### config.mk
export PLATFORM = ihp-sg13g2
export DESIGN_NAME = trip_controller
export DESIGN_NICKNAME = d
export VERILOG_FILES = /design/src/rtl/trip_controller.sv
export SDC_FILE = /design/constraint.sdc
export NUM_CORES = 1
export LEC_CHECK = 0
export BUFFER_PORTS_ARGS = -buffer_cell sg13g2_buf_2
export CAP_MARGIN = 20
export CORE_MARGIN = 20
export CORE_UTILIZATION = 45
export CTS_BUF_LIST = sg13g2_buf_2
export CTS_CLUSTER_DIAMETER = 150
export DETAILED_ROUTE_END_ITERATION = 12
export PLACE_DENSITY = 0.73
export SYNTH_ARGS = -nofsm -noshare
export SYNTH_HDL_FRONTEND = slang
export SYNTH_SLANG_ARGS = --single-unit
### constraint.sdc
create_clock -name clock -period 1 [get_ports clock]
set_clock_uncertainty 0.05 [all_clocks]
set_input_delay 0.1 -clock clock [delete_from_list [all_inputs] [get_ports clock]]
set_output_delay 0.1 -clock clock [all_outputs]
set_load 0.01 [all_outputs]
### src/rtl/trip_controller.sv
`default_nettype none
// ============================================================================
// Module   : trip_controller
// Purpose  : Sequencer for the trip distance counter. Synchronises and
//            debounces the raw reed switch into single-cycle wheel pulses,
//            runs the trip state machine (IDLE/RUN/PAUSE/CLEAR), gates the
//            distance counter enable, issues the trip clear pulse and holds
//            the validated wheel circumference.
// Build    : AUTO_PAUSE_EN defined   -> idle counter and RUN timeout present.
//            AUTO_PAUSE_EN undefined -> PAUSE entered/left by buttons only,
//                                       auto_paused tied to 0.
// Ports    : clock, reset      system clock, synchronous active-high reset
//            reed_raw          asynchronous reed switch level
//            btn_start         1-cycle start/stop toggle
//            btn_clear         1-cycle clear trip
//            circ_in/circ_load new circumference (cm) and its strobe
//            reed_pulse        1-cycle pulse per accepted wheel revolution
//            dist_enable       count enable (high in RUN)
//            trip_reset        1-cycle clear to distance counter/trip timer
//            circ              active circumference (cm)
//            circ_err          1-cycle pulse when a circ_load is rejected
//            state             00 IDLE, 01 RUN, 10 PAUSE, 11 CLEAR
//            auto_paused       high while in PAUSE entered by timeout
// Revision : 1.0  initial release
// ============================================================================
module trip_controller #(
  parameter int DEBOUNCE_CYC  = 16,
  parameter int AUTOPAUSE_CYC = 3000,
  parameter int CIRC_DEFAULT  = 218,
  parameter int CIRC_MIN      = 100,
  parameter int CIRC_MAX      = 250
) (
  input  logic       clock,
  input  logic       reset,
  input  logic       reed_raw,
  input  logic       btn_start,
  input  logic       btn_clear,
  input  logic [7:0] circ_in,
  input  logic       circ_load,
  output logic       reed_pulse,
  output logic       dist_enable,
  output logic       trip_reset,
  output logic [7:0] circ,
  output logic       circ_err,
  output logic [1:0] state,
  output logic       auto_paused
);

  typedef enum logic [1:0] {
    ST_IDLE  = 2'b00,
    ST_RUN   = 2'b01,
    ST_PAUSE = 2'b10,
    ST_CLEAR = 2'b11
  } state_t;

  localparam int         c_LOCK_W       = $clog2(DEBOUNCE_CYC + 1);
  localparam logic [7:0] c_CIRC_DEFAULT = 8'(CIRC_DEFAULT);
  localparam logic [7:0] c_CIRC_MIN     = 8'(CIRC_MIN);
  localparam logic [7:0] c_CIRC_MAX     = 8'(CIRC_MAX);

  // --------------------------------------------------------------------------
  // Reed path: 2-flop synchroniser, edge register, lockout counter
  // --------------------------------------------------------------------------
  logic                r_sync1;
  logic                r_sync2;
  logic                r_reed_d;
  logic [c_LOCK_W-1:0] r_lockout;
  logic                r_reed_pulse;
  logic                w_reed_rise;

  assign w_reed_rise = r_sync2 & ~r_reed_d;

  always_ff @(posedge clock) begin
    if (reset) begin
      r_sync1      <= 1'b0;
      r_sync2      <= 1'b0;
      r_reed_d     <= 1'b0;
      r_lockout    <= '0;
      r_reed_pulse <= 1'b0;
    end else begin
      r_sync1  <= reed_raw;
      r_sync2  <= r_sync1;
      r_reed_d <= r_sync2;
      // Edges seen while locked out are discarded outright, never queued.
      if (w_reed_rise && (r_lockout == '0)) begin
        r_reed_pulse <= 1'b1;
        r_lockout    <= c_LOCK_W'(DEBOUNCE_CYC - 1);
      end else begin
        r_reed_pulse <= 1'b0;
        if (r_lockout != '0) begin
          r_lockout <= r_lockout - c_LOCK_W'(1);
        end
      end
    end
  end

  assign reed_pulse = r_reed_pulse;

  // --------------------------------------------------------------------------
  // Trip state machine
  // --------------------------------------------------------------------------
  state_t r_state;
  state_t w_next_state;
  logic   r_dist_enable;
  logic   r_trip_reset;
  logic   w_timeout;
  logic   w_auto_paused;

  always_comb begin
    w_next_state = r_state;
    case (r_state)
      ST_IDLE: begin
        if (btn_clear)      w_next_state = ST_CLEAR;
        else if (btn_start) w_next_state = ST_RUN;
      end
      ST_RUN: begin
        if (btn_clear)      w_next_state = ST_CLEAR;
        else if (btn_start) w_next_state = ST_PAUSE;
        else if (w_timeout) w_next_state = ST_PAUSE;
      end
      ST_PAUSE: begin
        if (btn_clear)      w_next_state = ST_CLEAR;
        else if (btn_start) w_next_state = ST_RUN;
        // The waking pulse itself is not counted: dist_enable rises after it.
        else if (w_auto_paused && r_reed_pulse) w_next_state = ST_RUN;
      end
      ST_CLEAR: w_next_state = ST_IDLE;
      default:  w_next_state = ST_IDLE;
    endcase
  end

  always_ff @(posedge clock) begin
    if (reset) begin
      r_state       <= ST_IDLE;
      r_dist_enable <= 1'b0;
      r_trip_reset  <= 1'b0;
    end else begin
      r_state       <= w_next_state;
      r_dist_enable <= (w_next_state == ST_RUN);
      r_trip_reset  <= (w_next_state == ST_CLEAR);
    end
  end

  assign state       = r_state;
  assign dist_enable = r_dist_enable;
  assign trip_reset  = r_trip_reset;

  // --------------------------------------------------------------------------
  // Idle counter and auto-pause flag
  // --------------------------------------------------------------------------
`ifdef AUTO_PAUSE_EN
  localparam int                c_IDLE_W   = $clog2(AUTOPAUSE_CYC + 1);
  localparam logic [c_IDLE_W-1:0] c_IDLE_MAX = c_IDLE_W'(AUTOPAUSE_CYC);
  localparam logic [c_IDLE_W-1:0] c_IDLE_TO  = c_IDLE_W'(AUTOPAUSE_CYC - 1);

  logic [c_IDLE_W-1:0] r_idle_cnt;
  logic                r_auto_paused;
  logic                w_auto_next;

  // A reed pulse in the timeout cycle keeps the block in RUN.
  assign w_timeout = (r_state == ST_RUN) && (r_idle_cnt == c_IDLE_TO) &&
                     !r_reed_pulse;

  // Only a timeout-driven entry marks the pause as automatic; staying in
  // PAUSE keeps the flag, any other transition clears it.
  assign w_auto_next = (w_next_state == ST_PAUSE) &&
                       ((r_state == ST_PAUSE) ? r_auto_paused
                                              : (!btn_clear && !btn_start && w_timeout));

  always_ff @(posedge clock) begin
    if (reset) begin
      r_idle_cnt    <= '0;
      r_auto_paused <= 1'b0;
    end else begin
      r_auto_paused <= w_auto_next;
      if (((r_state != ST_RUN) && (w_next_state == ST_RUN)) || r_reed_pulse) begin
        r_idle_cnt <= '0;
      end else if ((r_state == ST_RUN) && (r_idle_cnt != c_IDLE_MAX)) begin
        r_idle_cnt <= r_idle_cnt + c_IDLE_W'(1);
      end
    end
  end

  assign w_auto_paused = r_auto_paused;
`else
  assign w_timeout     = 1'b0;
  assign w_auto_paused = 1'b0;
`endif

  assign auto_paused = w_auto_paused;

  // --------------------------------------------------------------------------
  // Circumference register: loads accepted only in IDLE and within range
  // --------------------------------------------------------------------------
  logic [7:0] r_circ;
  logic       r_circ_err;
  logic       w_circ_ok;

  assign w_circ_ok = circ_load && (r_state == ST_IDLE) &&
                     (circ_in >= c_CIRC_MIN) && (circ_in <= c_CIRC_MAX);

  always_ff @(posedge clock) begin
    if (reset) begin
      r_circ     <= c_CIRC_DEFAULT;
      r_circ_err <= 1'b0;
    end else begin
      r_circ_err <= circ_load && !w_circ_ok;
      if (w_circ_ok) begin
        r_circ <= circ_in;
      end
    end
  end

  assign circ     = r_circ;
  assign circ_err = r_circ_err;

endmodule
`default_nettype wire

**Word-level counts from Yosys, hierarchy flattened**

Index checks and enable logic that the tools add are counted.

- $add $sub $neg: 1
- $mul: 0
- Div/mod/pow operators: 0
- Order comparisons: 2
- Equal/unequal tests: 5
- Shift-type cells: 0
- Muxes and demuxes: 8
- Bitwise gates (word level): 2
- Reductions and logical operators: 12

Operator list:

| cell | number |
|---|---|
| $ge A8 B7 Y1 const B | 1 |
| $le A8 B8 Y1 const B | 1 |
| $mux W2 | 4 |
| $mux W4 | 2 |
| $eq A2 B2 Y1 const B | 3 |
| $pmux W2 S3 | 1 |
| $logic_and A1 B1 Y1 | 5 |
| $logic_not A5 Y1 | 1 |
| $reduce_bool A5 Y1 | 1 |
| $sub A5 B1 Y5 const B | 1 |
| $eq A2 B1 Y1 const B | 2 |
| $reduce_or A2 Y1 | 2 |
| $logic_not A2 Y1 | 1 |
| $reduce_bool A2 Y1 | 1 |
| $and A1 B1 Y1 | 1 |
| $logic_not A1 Y1 | 1 |
| $mux W1 | 1 |
| $not A1 Y1 | 1 |

- Flip-flop bits (word level): 22
- Bits in latches: 0
- Bits in writable memories: 0
- Memory bits (read-only): 0
- Input bits: 14
- Output and inout port bits: 15
- Word-level logic and storage cells: 41
- Memories: 0

**Depth between registers and ports, before layout**

Gate-level depths: netlist (run 1).

- Word-level depth: 6
- Mapped depth: 4
- Mapped depth without buffers: 4

**Worst setup path before layout (run 1)**

Ideal clock, no wire load.

- Path kind: reg-to-reg
- Start: register r_state[0], in the netlist state[0]
- End: register r_circ[0], in the netlist circ[0]
- Setup time: 0.122 ns
- Arrival: 0.856 ns
- Data required time: 0.828 ns
- Setup slack: -0.028 ns
- Cell stages (with the launch flop): 5
- Path buffers: 0
- Clock period less this slack: 1.028 ns
- Cell sequence: dfrbpq_1 -> nor2_2 -> nand2_1 -> nor3_2 -> mux2_1

- Longest elaborated chain between the ends: 4

Ends and longest elaborated chain:

| what | line | RTL |
|---|---|---|
| from (decl) | 102 | `state_t r_state;` |
| from (signal assigned) | 138 | `r_state <= w_next_state;` |
| $logic_not A2 Y1 | 199 | `assign w_circ_ok = circ_load && (r_state == ST_IDLE) &&` |
| $logic_and A1 B1 Y1 (2 in a row) | 199 |  |
| $logic_and A1 B1 Y1 | 200 | `(circ_in >= c_CIRC_MIN) && (circ_in <= c_CIRC_MAX);` |
| to (signal assigned) | 204 | `r_circ <= c_CIRC_DEFAULT;` |
| to (signal assigned) | 209 | `r_circ <= circ_in;` |
| to (decl) | 195 | `logic [7:0] r_circ;` |

Every way passes these cells.
A chain may end at the register's enable or synchronous reset.

**Worst setup path in the final report (run 1)**

- Start: register r_state[0], in the netlist state[0]
- End: register r_circ[5], in the netlist circ[5]

The elaborated chain is that of the path after synthesis.

==> results of run 1 <==
-- cell type report --
type	instances	area (um2)
clock buffer	6	54.43
clock inverter	2	10.89
fill	218	1453
inverter	3	16.33
multi-input combinational	68	727.6
sequential	22	1080
tie	23	166.9
timing repair buffer	37	352.0
-- logic make-up (layout without fill, tap and decap cells) --
family / count (synthesis) / count (layout)
other cells: 2 / 23
mux: 7 / 7
simple gates: 50 / 50
buf+inv: 7 / 48
compound gates: 11 / 11
flops: 22 / 22
-- registers in the layout, summed over array words and instances (netlist names) --
register     cells
r_sync2          1
dist_enable      1
reed_pulse       1
circ_err         1
r_lockout        5
circ             8
r_sync1          1
trip_reset       1
r_reed_d         1
state            2
-- layout by cell type (no fill, tap or decap), drive strengths merged --
| master | n |
|---|---|
| dlygate4sd3 | 2 |
| nor2 | 6 |
| o21ai | 3 |
| tielo | 1 |
| or2 | 10 |
| nand2b | 1 |
| nor4 | 2 |
| tiehi | 22 |
| nor2b | 10 |
| a221oi | 1 |
| nor3 | 6 |
| buf | 41 |
| a21o | 3 |
| nand3 | 2 |
| a21oi | 4 |
| inv | 5 |
| or4 | 1 |
| or3 | 1 |
| and4 | 1 |
| mux2 | 7 |
| nand4 | 1 |
| nand3b | 2 |
| and2 | 4 |
| nand2 | 3 |
| dfrbpq | 22 |
-- per-stage QoR --
stage | hold slack, ps | power (mW) | worst slack [ps] | cells
after floorplan | 108.7 | 1.505 | 24.90 | 120
after global placement | 198.0 | 1.600 | 80.22 | 151
after detailed placement | 201.0 | 1.613 | 51.42 | 151
after CTS | 4.193 | 1.912 | 75.92 | 160
after global routing | 19.87 | 1.979 | 40.73 | 161
final | 15.31 | 1.901 | 77.52 | 161
-- cell usage after synthesis --
cell	instances
nor2_1	5
nor2_2	1
or2_1	9
nor3_1	5
o21ai_1	3
a21o_1	3
nor2b_1	10
buf_1	4
nor4_1	2
nand2_1	3
and2_1	3
tielo	1
and4_1	1
inv_1	3
nand4_1	1
dfrbpq_1	22
a21oi_2	1
nand3b_1	2
or4_1	1
tiehi	1
a21oi_1	3
and2_2	1
mux2_1	7
nor3_2	1
nand2b_1	1
nand3_1	2
or2_2	1
or3_1	1
a221oi_1	1
-- power by group through the flow --
stage	clock network (mW)	logic, mW	registers, mW
floorplan	0	0.171	1.33
global placement	0	0.270	1.33
detailed placement	0	0.278	1.33
CTS	0.317	0.282	1.31
global route	0.345	0.315	1.32
finish	0.306	0.282	1.31
-- layer usage --
layer   global-route usage  vias up  wire length [um]
Metal4            0.001811        0                46
Metal1                   -      454                 -
Metal3             0.06698       10              1326
Metal5                   0        -                 0
Metal2              0.1277      335              1987
-- final timing paths --
check	startpoint	to	slack, ps	depth (start not counted)
max	state[0]	circ[5]	80	5
min	circ_load	circ_err	20	3
max reg2reg	state[0]	circ[5]	80	5
min reg2reg	r_lockout[4]	reed_pulse	230	1
-- worst max-delay path, stage by stage, from the launching register on --
cell and delay [ps]:
dfrbpq_2 200, nor2_2 70, nand2_1 120, nor3_2 110, buf_8 110, mux2_1 160
==> summary.md, run 1 <==
| Metric | Value |
|---|---|
| Post-Syn Area | `1865 um2` |
| Final Instance Area | `approximately 2400 um2` |
| Wirelength per Cell | `between 20 and 25 um` |
| Synth Warn # | `1` |
| Compound-Gate Fraction of Synth Area | `0.06518` |
| Flop pwr share | `0.691` |
| Seq cells post-synth | `22` |
| Netlist cell types | `29` |
| Psw | `approximately 0.35 mW` |
| I/O Pins | `29` |
| Achievable Freq | `1084 MHz` |
| Largest net degree at the start of global routing | `9` |
| Vias | `between 700 and 800` |
| Synth-to-layout area growth | `29.09%` |
| First-pass GRT wire length | `about 5400 um` |
| CP Data Required Time | `approximately 1000 ps` |
| Outcome | `finished clean` |
| Synth top area share | `0.5778` |
| Post-place instance area | `~2300 um2` |
| Longest Clk Path Bufs | `2` |
| DRC Markers | `0` |
| All-Layer GR Usage | `0.04698` |
| Final hold viol count | `0` |
| Max-cap viol count | `0` |
| Sequential fraction of the synthesis area | `0.5778` |
| Layout Nets | `about 170` |
| Area leader, netlist | `dfrbpq_1` |
| Largest family of logic cells by synthesized area | `simple AND/OR/NAND/NOR gates` |
| Clock latency on the worst-skew pair | `190 ps` |
| # Taps | `0` |
| Post_cts resized | `0` |
| H-tree levels | `2` |
| Synth Instances | `between 90 and 100` |
| Max-fanout violation count | `0` |
| Final setup fails | `0` |
| CP Launch Type | `flip-flop` |
| Setup bufs post-CTS | `0` |
| Hold_buf cts | `1` |
| Post-synthesis mux area share | `0.06809` |
| CP Capture Type | `flip-flop` |
| Hold Path Class | `input pin to flip-flop` |
| Placer Congestion | `just over 0.5` |
| Post-synthesis simple-gate area fraction | `0.2568` |
| Share of cells above drive strength 1 | `0.2484` |
| Comb pwr share | `0.149` |
| CTS tree | `built` |
| Die span in y | `about 100 um` |
| Xor-xnor portion of the synthesized cell area | `0` |
| Final Routed Wirelength | `between 3000 and 4000 um` |
| # clock sinks | `22` |
| Final TNS setup | `0 ps` |
| CP Data Arrival Time | `between 900 and 1000 ps` |
| Die area | `roughly 11000 um2` |
| Pwr/cell area | `slightly below 800 nW/um2` |
| Crit path time final | `about 900 ps` |
| DR vias/cell | `between 4 and 5` |
| Clock transition at path regs | `~70 ps` |
| Synthesized area per cell | `between 15 and 20 um2` |
| Area of the core | `~3900 um2` |
| Initial DRC Count | `29` |
| Detailed Place HPWL | `2824 um` |
| Worst-path fanout max | `8` |
| Worst-Margin Slew | `133.2 ps` |
| Peak supply drop | `around 4700 uV` |
| Fin util | `0.6236` |
| Top cells by area, synth | `dfrbpq_1 58%, mux2_1 6.8%, nor2b_1 4.9%` |
| Tcrit/Tclk final | `0.9225` |
| Die width | `104.4 um` |
| Aggregate global routing overflow | `0` |
| Switching Fraction | `0.1867` |
| Clock share of power | `0.161` |
| Slew HR | `0.9469` |
| Setup Crit Path Kind | `flip-flop to flip-flop` |
| Initial Utilization | `0.4831` |
| 1st-pass router iterations | `4` |
| Int Pwr | `1.546 mW` |
| Leakage Power | `roughly 99 nW` |
| RSZ-0062 raised after global routing | `false` |
| Slew Limit Fails | `0` |
| N_diodes | `0` |
| Final antenna-violating net count | `0` |
| Number of buffers created by CTS | `5` |
| Number of global-route vias before repair | `844` |
| Root Buffer Master | `buf_2` |
| Port bufs | `27` |
| Rows | `16` |
| Initial antenna violation count | `0` |
Note: power is estimated with default switching activity, not from simulation.
==> run 2: changes to the inputs <==
Settings changed: ABC_AREA set to 1.
==> run 2 against run 1 <==
Synthesized cell count increased by 10%. Setup slack got worse by 20 ps. Wire length decreased by 8.7%. Worst hold slack improved by 10 ps. Cell area decreased by 0.90%. Die area decreased by 0.60%. Fmax decreased by 2.1%.
==> summary.md, run 2 <==
| Metric | Value |
|---|---|
| Max reg flops | `8` |
| CP Data Arrival Time | `970 ps` |
| Hold Path Class | `input pin to flip-flop` |
| DRC Markers | `0` |
| Synth-to-layout area growth | `29.18%` |
| CP Data Required Time | `1030 ps` |
| Placer Congestion | `between 0.5 and 0.6` |
| Reg2reg start | `state[1]` |
| Achievable Freq | `between 1000 and 1500 MHz` |
| Synth top cells by count | `22 x dfrbpq_1, 17 x nand2_1, 12 x nand3_1` |
| Area leader, netlist | `dfrbpq_1` |
| Rows | `16` |
| Worst-Margin Slew | `between 150 and 200 ps` |
| R2R cell count | `7` |
| Setup Crit Path Kind | `flip-flop to flip-flop` |
| Wirelength per Cell | `between 15 and 20 um` |
| Worst Hold Launch | `circ_load` |
| CP Capture Type | `flip-flop` |
| Largest family of logic cells by synthesized area | `simple AND/OR/NAND/NOR gates` |
| Synth Warn # | `1` |
| Port bufs | `27` |
| Worst setup path startpoint | `state[1]` |
| Synthesized area per cell | `approximately 17 um2` |
| Final antenna-violating net count | `0` |
| Compound-Gate Fraction of Synth Area | `0.03139` |
| Largest net degree at the start of global routing | `9` |
| Commonest non-fill, non-tap cell in the layout | `buf_2` |
| Crit path time final | `about 940 ps` |
| Outcome | `finished clean` |
| Min-Delay Endpoint | `circ_err` |
| Leakage Power | `roughly 100 nW` |
| All-Layer GR Usage | `0.04148` |
| Top cells by area, synth | `dfrbpq_1 58%, nand2_1 6.7%, nand3_1 5.9%` |
| Area of the core | `3861 um2` |
| Die span in y | `about 100 um` |
| 1st-pass router iterations | `2` |
| Post-synthesis simple-gate area fraction | `0.3035` |
| Synth Instances | `around 110` |
| Seq cells post-synth | `22` |
| Metal2 WL | `1762 um` |
| Total power | `roughly 2.1 mW` |
| Netlist cell types | `24` |
| Initial Utilization | `0.4784` |
| RSZ-0062 raised after global routing | `true` |
| # clock sinks | `22` |
| Initial DRC Count | `17` |
| Pwr/cell area | `873.5 nW/um2` |
| DR vias/cell | `approximately 4.5` |
| Clock transition at path regs | `about 70 ps` |
| WHS Path Cells | `2` |
| # Taps | `0` |
| Die area | `10830 um2` |
| Longest Clk Path Bufs | `2` |
| Final Routed Wirelength | `a little over 3000 um` |
| Routed Metal3 length | `1303 um` |
| Initial antenna violation count | `0` |
| Max layer used | `Metal4` |
| Synth top area share | `0.5835` |
| Count leader, synth | `dfrbpq_1` |
| Number of global-route vias before repair | `856` |
| Post-Syn Area | `~1800 um2` |
| Max-cap viol count | `0` |
| CTS tree | `built` |
| Sequential fraction of the synthesis area | `0.5835` |
| I/O Pins | `29` |
| Final hold slack | `25.46 ps` |
| Fillcell total | `220` |
| H-tree levels | `2` |
| Die width | `between 100 and 150 um` |
| Xor-xnor portion of the synthesized cell area | `0.01572` |
| Worst-path fanout max | `7` |
| Final setup fails | `0` |
| Final hold viol count | `0` |
| Share of cells above drive strength 1 | `0.3000` |
| Detailed Place HPWL | `roughly 2500 um` |
| Slew Limit Fails | `0` |
| N_diodes | `0` |
| Root Buffer Master | `buf_2` |
| Top FF cell, synth | `dfrbpq_1` |
| Tcrit/Tclk final | `0.9425` |
| Peak supply drop | `~5500 uV` |
| Clock latency on the worst-skew pair | `about 200 ps` |
| R2r setup slk | `around 58 ps` |
| Layout Nets | `around 180` |
| Vias | `between 700 and 800` |
| Max-fanout violation count | `0` |
| Metal4 wire len | `3 um` |
| Reg2reg end | `circ[0]` |
| Aggregate global routing overflow | `0` |
| CP Launch Type | `flip-flop` |
| Post-synthesis mux area share | `0` |
| Commonest cells after routing, fill and taps aside | `33 x buf_2, 22 x tiehi, 20 x dfrbpq_1` |
| First-pass GRT wire length | `4788 um` |
| Slew HR | `0.9391` |
| Fin util | `0.6180` |
| Number of buffers created by CTS | `5` |
run 2: area by class of cell:
class / count / area (um2) / area share
clock buffers: 5 / 45.36 / 0.01901
inverters: 13 / 83.46 / 0.03498
repair buffers: 36 / 346.6 / 0.1452
tie cells: 23 / 166.9 / 0.06996
clock inverters: 2 / 10.89 / 0.004563
flip-flops and latches: 22 / 1081 / 0.4532
multi-input cells: 69 / 651.4 / 0.2730
run 2: worst max-delay path by stage:
stage | to | cells after the start
5_1_grt | r_lockout[0] | 6
3_5_place_dp | circ[2] | 7
3_3_place_gp | circ[5] | 7
6_report | circ[0] | 7
2_1_floorplan | circ[0] | 6
4_1_cts | circ[0] | 7
run 2: per-layer routing:
metal   up-vias  track usage
Metal1      458            -
Metal2      313       0.1075
Metal3        2      0.06424
Metal4        0            0
Metal5        -            0
run 2: power by group:
group | internal [mW] | total [mW] | switching (mW)
logic | 0.207 | 0.425 | 0.218
registers | 1.33 | 1.38 | 0.0437
clock network | 0.106 | 0.284 | 0.178
total | 1.64 | 2.08 | 0.440
run 2: cells by family (layout without fill, tap and decap cells):
kind of cell	Yosys count	count (layout)
other cells	2	23
compound gates	6	6
xor+xnor	2	2
simple gates	61	61
buf+inv	16	56
flops	22	22
run 2: per-stage QoR:
step | area (um2) | setup WS (ps) | instances | TNS [ps]
finish | 2386 | 57.53 | 170 | 0
global route | 2386 | -3.442 | 170 | -3.587
global placement | 2273 | 70.95 | 159 | 0
CTS | 2362 | 6.996 | 168 | 0
detailed placement | 2273 | 32.68 | 159 | 0
floorplan | 1999 | 37.97 | 130 | 0
run 2: critical path, stage by stage, from the launching register on:
cell and delay [ps]:
dfrbpq_2 220, inv_4 30, and3_1 110, nor2b_2 110
nand2_2 80, buf_8 100, nand2b_2 30, nor2b_2 90
run 2: repair_timing:
| item | CTS | global route |
|---|---|---|
| endpoints found under the setup margin | 0 | 12 |
| setup buffers | 0 | 2 |
| hold buffers | 2 | 0 |
| resized for setup | 0 | 4 |
| hold endpoints to repair | 1 | 0 |
==> run 3: changes to the inputs <==
Settings changed: HOLD_SLACK_MARGIN set to 0.05, MAX_ROUTING_LAYER set to Metal4.
==> run 3 against run 2 <==
Sequential power about the same. Combinational power about the same. First-iteration DRC count grew 41%. Utilization increased by 0.85 points. Critical path depth fell by 3. Sequential cell count unchanged. Sequential share of layout area decreased by 0.61 points. Register-to-register slack about the same. Die area unchanged. Global-route usage grew 1.6 points. Clock power about the same. Largest power group unchanged. Highest routed layer is now Metal3.
==> summary.md, run 3 (synthesis gave the netlist of run 2 again) <==
| Metric | Value |
|---|---|
| Clock transition at path regs | `roughly 60 ps` |
| DR vias/cell | `approximately 4.6` |
| Peak supply drop | `around 5500 uV` |
| Detailed Place HPWL | `~2500 um` |
| Final hold viol count | `0` |
| Fillcell total | `~220` |
| Placed cells | `159` |
| Largest net degree at the start of global routing | `9` |
| Max reg flops | `8` |
| First-pass GRT wire length | `~4800 um` |
| # Taps | `0` |
| Die span in y | `104.1 um` |
| CP Launch Type | `input pin` |
| Final TNS setup | `0 ps` |
| Longest Clk Path Bufs | `2` |
| Max-cap viol count | `0` |
| H-tree levels | `2` |
| Crit path time final | `about 960 ps` |
| Initial antenna violation count | `0` |
| Fin util | `0.6264` |
| Placer Congestion | `0.6589` |
| Psw | `around 0.44 mW` |
| Post-place instance area | `~2300 um2` |
| Number of buffers created by CTS | `5` |
| Vias | `793` |
| Root Buffer Master | `buf_2` |
| Leakage Power | `100.7 nW` |
| Flop pwr share | `0.659` |
| Area of the core | `3861 um2` |
| Worst-Margin Slew | `between 150 and 200 ps` |
| Metal4 wire len | `0 um` |
| DRC Markers | `0` |
| Area of the multi-input gates | `651.4 um2` |
| Int Pwr | `1.648 mW` |
| Initial DRC Count | `24` |
| Share of cells above drive strength 1 | `0.2965` |
| Clock latency on the worst-skew pair | `~200 ps` |
| Tcrit/Tclk final | `0.9554` |
| Final antenna-violating net count | `0` |
| Number of global-route vias before repair | `~870` |
| Reg area | `about 1100 um2` |
| Comb pwr share | `0.205` |
| Initial Utilization | `0.4784` |
| All-Layer GR Usage | `0.05798` |
| Worst-path fanout max | `6` |
| Outcome | `finished clean` |
| I/O Pins | `29` |
| Slew HR | `0.9383` |
| Commonest non-fill, non-tap cell in the layout | `buf_2` |
| Wirelength per Cell | `17.84 um` |
| CP Data Arrival Time | `a little under 1000 ps` |
| Routed Metal3 length | `between 1000 and 1500 um` |
| Die width | `104.1 um` |
| Die area | `~11000 um2` |
| Clock share of power | `0.136` |
| Commonest cells after routing, fill and taps aside | `33 x buf_2, 22 x tiehi, 20 x dfrbpq_1` |
| Final setup fails | `0` |
| Synth-to-layout area growth | `30.94%` |
| Port bufs | `27` |
| CP Capture Type | `flip-flop` |
| Hold Path Class | `input pin to flip-flop` |
| CP Data Required Time | `1030 ps` |
| 1st-pass router iterations | `3` |
| RSZ-0062 raised after global routing | `true` |
| Switching Fraction | `0.2098` |
| Final Routed Wirelength | `approximately 3100 um` |
| Layout Nets | `roughly 190` |
| Finished Layout Cells | `between 150 and 200` |
| Metal2 WL | `~1800 um` |
| N_diodes | `0` |
| # clock sinks | `22` |
| Final Instance Area | `2419 um2` |
| Pwr/cell area | `about 860 nW/um2` |
| Aggregate global routing overflow | `0` |
| Slew Limit Fails | `0` |
| Rows | `16` |
| Max-fanout violation count | `0` |
| Achievable Freq | `1047 MHz` |
| Setup Crit Path Kind | `input pin to flip-flop` |
| CTS tree | `built` |
[run 3: cell types whose count changed in the layout (fill, tap and decap cells not counted), sizes merged]
cell	previous run	this run
dlygate4sd3	2	4
[run 3: worst max-delay path, cell delays in order]
cell           delay (ps)
dlygate4sd3_1         360
buf_2                 110
nor2b_1                50
dlygate4sd3_1         370
[run 3: metal layers]
| metal | part of all wire | global-route usage |
|---|---|---|
| Metal4 | 0 | 0 |
| Metal5 | 0 | - |
| Metal3 | 0.42 | 0.06391 |
| Metal2 | 0.58 | 0.1079 |
[run 3: cell type report]
type	instances	share of cell area
sequential	22	0.4471
multi-input combinational	69	0.2693
timing repair buffer	38	0.1568
tie	23	0.06902
inverter	13	0.03451
clock buffer	5	0.01875
clock inverter	2	0.004501
[run 3: path summary, 6_finish.rpt]
kind                   start       to  slack [ps]  cells past startpoint
setup / recovery       reset  r_sync1          40                      4
hold / removal    circ_in[1]  circ[1]          70                      3
hold reg to reg      r_sync1  r_sync2         210                      1
setup reg to reg    state[1]  circ[0]          60                      7
[run 3: through the flow]
step,power [mW],hold slack (ps),setup WS (ps)
2_1_floorplan,1.653,113.5,37.97
3_3_place_gp,1.763,198.8,70.95
3_5_place_dp,1.783,200.4,32.68
4_1_cts,2.069,64.65,6.991
5_1_grt,2.192,58.41,-2.857
6_report,2.086,68.21,44.62
[run 3: what timing repair did]
action	4_1_cts	5_1_grt
endpoints found under the hold margin	4	0
endpoints found under the setup margin	0	12
resized for setup	0	4
hold buffers	4	0
setup buffers	0	2
[run 3: power by group through the flow]
stage / clock network, mW / logic (mW) / registers [mW]
after floorplan: 0 / 0.260 / 1.39
after global placement: 0 / 0.375 / 1.39
after detailed placement: 0 / 0.390 / 1.39
after CTS: 0.296 / 0.402 / 1.37
after global routing: 0.325 / 0.486 / 1.38
final: 0.283 / 0.428 / 1.38
